**src/rtl/hlsm_pkg.sv**
```systemverilog
// Shared definitions for the HLSM kernel family: state encodings and counter sizing.
package hlsm_pkg;

  localparam int unsigned StateWidth = 3;

  typedef enum logic [StateWidth-1:0] {
    S_WAIT  = 3'd0,
    S_FINAL = 3'd1,
    S_C1    = 3'd2,
    S_C2    = 3'd3,
    S_C3    = 3'd4,
    S_C4    = 3'd5
  } state_e;

  // Bits needed to hold 0..n-1, never less than one.
  function automatic int unsigned clog2(int unsigned n);
    int unsigned w = 1;
    while ((64'd1 << w) < 64'(n)) w++;
    return w;
  endfunction

endpackage

```
**src/rtl/hlsm_cond_loop_if.sv**
```systemverilog
// Start/Done control handshake plus operand and result bus of an HLSM kernel.
interface hlsm_cond_loop_if #(
  parameter int unsigned DATAWIDTH = 32
) ();

  logic                        start;
  logic                        done;
  logic                        busy;
  logic                        t;
  logic signed [DATAWIDTH-1:0] a;
  logic signed [DATAWIDTH-1:0] b;
  logic signed [DATAWIDTH-1:0] c;
  logic signed [DATAWIDTH-1:0] one;
  logic signed [DATAWIDTH-1:0] z;
  logic signed [DATAWIDTH-1:0] x;

  modport master (
    output start, t, a, b, c, one,
    input  done, busy, z, x
  );

  modport slave (
    input  start, t, a, b, c, one,
    output done, busy, z, x
  );

endinterface

```
**src/rtl/hlsm_iter_counter.sv**
```systemverilog
// Iteration counter for the looped HLSM kernels; flags the final iteration.
module hlsm_iter_counter
  import hlsm_pkg::*;
#(
  parameter int unsigned ITERS = 4
) (
  input  logic clk,
  input  logic rst,
  input  logic clear,
  input  logic step,
  output logic last
);

  localparam int unsigned CntWidth = clog2(ITERS);
  localparam logic [CntWidth-1:0] LastVal = CntWidth'(ITERS - 1);

  logic [CntWidth-1:0] cnt;

  always_ff @(posedge clk) begin
    if (rst) begin
      cnt <= '0;
    end else if (clear) begin
      cnt <= '0;
    end else if (step) begin
      cnt <= cnt + 1'b1;
    end
  end

  assign last = (cnt == LastVal);

endmodule

```
**src/rtl/hlsm_cond_loop.sv**
```systemverilog
// Predicated four-cycle HLSM kernel repeated ITERS times per Start, accumulating f - d into x.
module hlsm_cond_loop
  import hlsm_pkg::*;
#(
  parameter int unsigned DATAWIDTH = 32,
  parameter int unsigned ITERS     = 4
) (
  input logic             clk,
  input logic             rst,
  hlsm_cond_loop_if.slave bus
);

  state_e                      state;
  logic signed [DATAWIDTH-1:0] d, e, f;
  logic signed [DATAWIDTH-1:0] a_r, b_r, c_r, one_r;
  logic signed [DATAWIDTH-1:0] z_q, x_q;
  logic                        g, t_r;
  logic                        done_q, busy_q;
  logic                        last;

  hlsm_iter_counter #(
    .ITERS(ITERS)
  ) u_iter_counter (
    .clk  (clk),
    .rst  (rst),
    .clear(state == S_WAIT && bus.start),
    .step (state == S_C4 && !last),
    .last (last)
  );

  always_ff @(posedge clk) begin
    if (rst) begin
      state  <= S_WAIT;
      d      <= '0;
      e      <= '0;
      f      <= '0;
      g      <= 1'b0;
      a_r    <= '0;
      b_r    <= '0;
      c_r    <= '0;
      one_r  <= '0;
      t_r    <= 1'b0;
      z_q    <= '0;
      x_q    <= '0;
      done_q <= 1'b0;
      busy_q <= 1'b0;
    end else begin
      unique case (state)
        S_WAIT: begin
          done_q <= 1'b0;
          if (bus.start) begin
            a_r    <= bus.a;
            b_r    <= bus.b;
            c_r    <= bus.c;
            one_r  <= bus.one;
            t_r    <= bus.t;
            x_q    <= '0;
            z_q    <= '0;
            busy_q <= 1'b1;
            state  <= S_C1;
          end
        end
        S_C1: begin
          d <= a_r + b_r;
          if (!t_r) begin
            e <= a_r + c_r;
            f <= a_r * c_r;
          end
          state <= S_C2;
        end
        S_C2: begin
          if (t_r) d <= a_r - one_r;
          state <= S_C3;
        end
        S_C3: begin
          if (t_r) f <= a_r + c_r;
          else     g <= (d > e);
          state <= S_C4;
        end
        S_C4: begin
          x_q <= x_q + (f - d);
          if (!t_r) z_q <= g ? d : e;
          if (last) begin
            state <= S_FINAL;
          end else begin
            a_r   <= a_r + one_r;
            state <= S_C1;
          end
        end
        S_FINAL: begin
          done_q <= 1'b1;
          busy_q <= 1'b0;
          state  <= S_WAIT;
        end
        default: state <= S_WAIT;
      endcase
    end
  end

  assign bus.done = done_q;
  assign bus.busy = busy_q;
  assign bus.z    = z_q;
  assign bus.x    = x_q;

endmodule
```
**src/flat_wrapper.sv**
```systemverilog
// flat-port wrapper written by rule: the top's interface ports become plain ports
module hlsm_cond_loop_flat import hlsm_pkg::*;
#(
  parameter int unsigned DATAWIDTH = 32,
  parameter int unsigned ITERS     = 4
)
  (clk, rst, bus_start, bus_t, bus_a, bus_b, bus_c, bus_one, bus_done, bus_busy, bus_z, bus_x);
  hlsm_cond_loop_if #(.DATAWIDTH(DATAWIDTH)) bus_i ();
  input logic clk;
  input logic rst;
  input wire logic [$bits(bus_i.start)-1:0] bus_start;
  input wire logic [$bits(bus_i.t)-1:0] bus_t;
  input wire logic [$bits(bus_i.a)-1:0] bus_a;
  input wire logic [$bits(bus_i.b)-1:0] bus_b;
  input wire logic [$bits(bus_i.c)-1:0] bus_c;
  input wire logic [$bits(bus_i.one)-1:0] bus_one;
  output wire logic [$bits(bus_i.done)-1:0] bus_done;
  output wire logic [$bits(bus_i.busy)-1:0] bus_busy;
  output wire logic [$bits(bus_i.z)-1:0] bus_z;
  output wire logic [$bits(bus_i.x)-1:0] bus_x;
  assign bus_i.start = bus_start;
  assign bus_i.t = bus_t;
  assign bus_i.a = bus_a;
  assign bus_i.b = bus_b;
  assign bus_i.c = bus_c;
  assign bus_i.one = bus_one;
  assign bus_done = bus_i.done;
  assign bus_busy = bus_i.busy;
  assign bus_z = bus_i.z;
  assign bus_x = bus_i.x;
  hlsm_cond_loop #(.DATAWIDTH(DATAWIDTH), .ITERS(ITERS)) u_core (.clk(clk), .rst(rst), .bus(bus_i));
endmodule
```
**config.mk**
```make
export PLATFORM = ihp-sg13g2
export DESIGN_NAME = hlsm_cond_loop_flat
export DESIGN_NICKNAME = d
export VERILOG_FILES = /design/src/rtl/hlsm_pkg.sv /design/src/rtl/hlsm_cond_loop_if.sv /design/src/rtl/hlsm_iter_counter.sv /design/src/rtl/hlsm_cond_loop.sv /design/src/flat_wrapper.sv
export SDC_FILE = /design/constraint.sdc
export NUM_CORES = 2
export LEC_CHECK = 0
export BUFFER_PORTS_ARGS = -buffer_cell sg13g2_buf_4
export CAP_MARGIN = 20
export CORE_ASPECT_RATIO = 0.75
export CORE_MARGIN = 17
export CORE_UTILIZATION = 33
export CTS_CLUSTER_SIZE = 5
export DETAILED_ROUTE_END_ITERATION = 8
export GPL_ROUTABILITY_DRIVEN = 0
export PLACE_DENSITY = 0.46
export SYNTH_ARGS = -nofsm -noshare
export SYNTH_HDL_FRONTEND = slang
export SYNTH_SLANG_ARGS = --single-unit
```
**constraint.sdc**
```tcl
create_clock -name clk -period 6.3 [get_ports clk]
set_clock_uncertainty 0.1 [all_clocks]
set_input_delay 0.945 -clock clk [delete_from_list [all_inputs] [get_ports clk]]
set_output_delay 0.945 -clock clk [all_outputs]
set_load 0.03 [all_outputs]
```
==> results_dict.tcl <==
set metrics [dict create \
    final_cell_area_um2 84700 \
    cts-buffers-inserted 77 \
    drive_gt1_share_pct 4.60 \
    whs_endpoint "u_core.one_r[20]$_SDFFE_PP0P_" \
    routed-wl-metal3_um 117000 \
    layout.nets 7323 \
    drt_iter0_drc 2341 \
    wire_per_inst_um 31.6 \
    synthCells 6834 \
    firstDrtPassIters 5 \
    netlist_area_um2 78400 \
    multiInputGateArea_um2 56700 \
    finalHoldViolations 0 \
    violations "fanout limit" \
    fillCellCount 15900 \
    synth.most_common_cell "nand2_1" \
    io_pins 198 \
    synth-seq-cells 297 \
    yosys.area.top_type_share_pct 18.6 \
    crit_path_end_kind "register" \
    yosys.cell_types.count 37 \
    antenna_left 0 \
    cp_slowest_stage_delay_ns 0.33 \
    vias 43900 \
    setup_viol 0 \
    worstHoldStart "u_core.one_r[20]$_SDFFE_PP0P_" \
    leakagePower_nw 9740 \
    cts_num_sinks 297 \
    coreArea_um2 236000 \
    cts.clk_slew.worst_paths_ns 0.03 \
    maxCapViolCount 0 \
    cts_tree "built" \
    fin_util_pct 35.9 \
    dpl_cell_area_um2 81000 \
    die_h_um 456 \
    tns_ns 0 \
    cp.arrival_ns 5.93 \
    cp_max_fo 7 \
    instances_no_fill 7195 \
    ir_drop_mv 7.12 \
    slew_headroom_pct 66.7 \
    yosysWarnings 1 \
    area_delta_synth_final_pct 8.02 \
    critical-path-slowest-cell "a221oi_1" \
    rsz0062_at_grt "false" \
    worst_r2r_path_depth 33 \
    period_needed_ns 5.81 \
    dieArea_um2 272000 \
    path_class "register to register" \
    routed-wl-metal4_um 6090 \
    drv_slew 0 \
    grt_usage_pct 10.5 \
    rr_startpoint "u_core.a_r[7]$_SDFFE_PP0P_" \
    netlist_top_cells_area "dfrbpq_1 19%, xnor2_1 18%, nand2_1 11%, a21oi_1 6.7%, o21ai_1 6.6%" \
    start_util_pct 33.2 \
    drv_fanout 1 \
    cpMostUsedCell "a221oi_1" \
    r2r-end "u_core.f[29]$_SDFFE_PP0P_" \
    reg2reg_slack_ns 0.49 \
    fmax_mhz 172 \
    p_total_mw 8.04 \
    worst_pin_slew_ns 0.835 \
    metal2Wirelength_um 104000 \
    post-route-period-util_pct 92.2 \
    synth.top_cells.by_count "1180 x nand2_1, 954 x xnor2_1, 593 x nor2_1" \
    start_kind "register" \
    remaining_drc_errors 0 \
    status "finished, violations left" \
    nWellTaps 0 \
    avgSynthCellArea_um2 11.5 \
    synth_seq_area_share_pct 18.6 \
    yosysTopAreaCell "dfrbpq_1" \
    critPathRequiredTime_ns 6.42 \
    die_x_um 597 \
    cts_max_level 4 \
    clockBufferDepth 3 \
    hpwl_um 193000 \
    grt_pass1_vias 43900 \
    port_buffers 197 \
    hp-class "register to register" \
    whs_path_depth 2 \
    grt_max_degree 17 \
    post-place-cells 7109 \
    ff_latch_area_um2 14600 \
    wl_um 227000 \
    core.rowCount 111 \
    grt_pass1_wl_um 328000 \
    grt_antenna_before_repair 0 \
    vias_per_cell 6.10 \
    synth_top_flop_cell "dfrbpq_1" \
    top_layer_used "Metal5" \
    clock_latency_ns 0.37 \
    overflow 0 \
    cts_root_buf "buf_16" \
    power_density_nw_per_um2 94.9 \
]
[worst max-delay path by stage]
stage,slack [ns],end,depth (start not counted),from
global route,0.006,u_core.f[31]$_SDFFE_PP0P_,33,u_core.a_r[7]$_SDFFE_PP0P_
global placement,0.20,u_core.f[31]$_SDFFE_PP0P_,31,u_core.a_r[8]$_SDFFE_PP0P_
CTS,0.16,u_core.f[31]$_SDFFE_PP0P_,31,u_core.a_r[8]$_SDFFE_PP0P_
detailed placement,0.20,u_core.f[31]$_SDFFE_PP0P_,31,u_core.a_r[8]$_SDFFE_PP0P_
finish,0.49,u_core.f[29]$_SDFFE_PP0P_,33,u_core.a_r[7]$_SDFFE_PP0P_
floorplan,1.82,u_core.f[31]$_SDFFE_PP0P_,39,u_core.c_r[3]$_SDFFE_PP0P_
[per-stage QoR]
stage / worst slack, ns / hold WS, ns
final: 0.490 / 0.208
after global routing: 0.00586 / 0.232
after CTS: 0.157 / 0.208
after detailed placement: 0.201 / 0.201
after global placement: 0.196 / 0.200
after floorplan: 1.82 / 0.174
[state kept, by name, summed over array words and instances (netlist names), 2 cells and up]
name,flops
u_core.state,3
u_core.d,32
u_core.bus.x,32
u_core.c_r,32
u_core.one_r,32
u_core.e,32
u_core.u_iter_counter.cnt,2
u_core.b_r,32
u_core.f,32
u_core.bus.z,32
u_core.a_r,32
[kinds of logic after synthesis]
logic type / after synthesis / share of synthesized area, %
AOI/OAI and AO/OA: 1499 / 18.8
xor gates and xnor gates: 1238 / 22.9
muxes: 45 / 1.04
buffers and inverters: 912 / 9.16
other: 1 / 0.00925
DFF: 297 / 18.6
and+or+nand+nor: 2842 / 29.5
[routing by layer]
metal,track usage [%],vias to the layer above
Metal5,0.0619,-
Metal4,0.0779,14
Metal3,20.1,847
Metal2,21.8,20200
Metal1,-,22800
[worst max-delay path, delay by kind of cell (launching register included)]
kind	cells	cell delay, ns
AO/OA/AOI/OAI	20	3.13
XOR/XNOR	4	0.79
buffers and inverters	4	0.71
flip-flops	1	0.31
AND/OR/NAND/NOR	5	0.60
[power by group]
part | total [mW] | switching (mW) | internal (mW)
clock | 2.70 | 0.822 | 1.87
sequential | 2.86 | 0.154 | 2.71
combinational | 2.47 | 1.56 | 0.916
[layout by cell type, fill, tap and decap left out, types with 6 or more instances in the layout]
master	netlist	final
a21o_1	122	122
a21oi_1	581	581
a221oi_1	91	91
a22oi_1	135	135
and2_1	197	197
and3_1	22	22
and4_1	9	9
buf_1	516	438
buf_16	0	81
buf_2	96	20
buf_4	35	202
dfrbpq_1	297	296
inv_1	231	230
mux2_1	45	45
nand2_1	1180	1180
nand2_2	9	9
nand2b_1	153	153
nand3_1	144	144
nand3b_1	20	20
nand4_1	64	64
nor2_1	593	593
nor2_2	6	6
nor2b_1	126	126
nor3_1	96	96
nor4_1	30	30
o21ai_1	569	569
or2_1	161	161
or3_1	18	18
or4_1	8	8
tiehi	1	297
xnor2_1	954	954
xor2_1	284	284
[cell type report]
class	instances	share of cell area (%)
antenna	1	0.00642
tie	297	2.54
inverter	231	1.49
clock buffer	82	4.36
sequential	297	17.2
multi-input combinational	5624	66.9
timing repair buffer	663	7.51
[timing repair]
action                                 4_1_cts  5_1_grt
setup buffers                                0        3
setup endpoints to repair                    0        6
resized for setup                            0        2
endpoints found under the hold margin        0        0
hold buffers                                 0        0
Power figures use the tool's default switching activity.
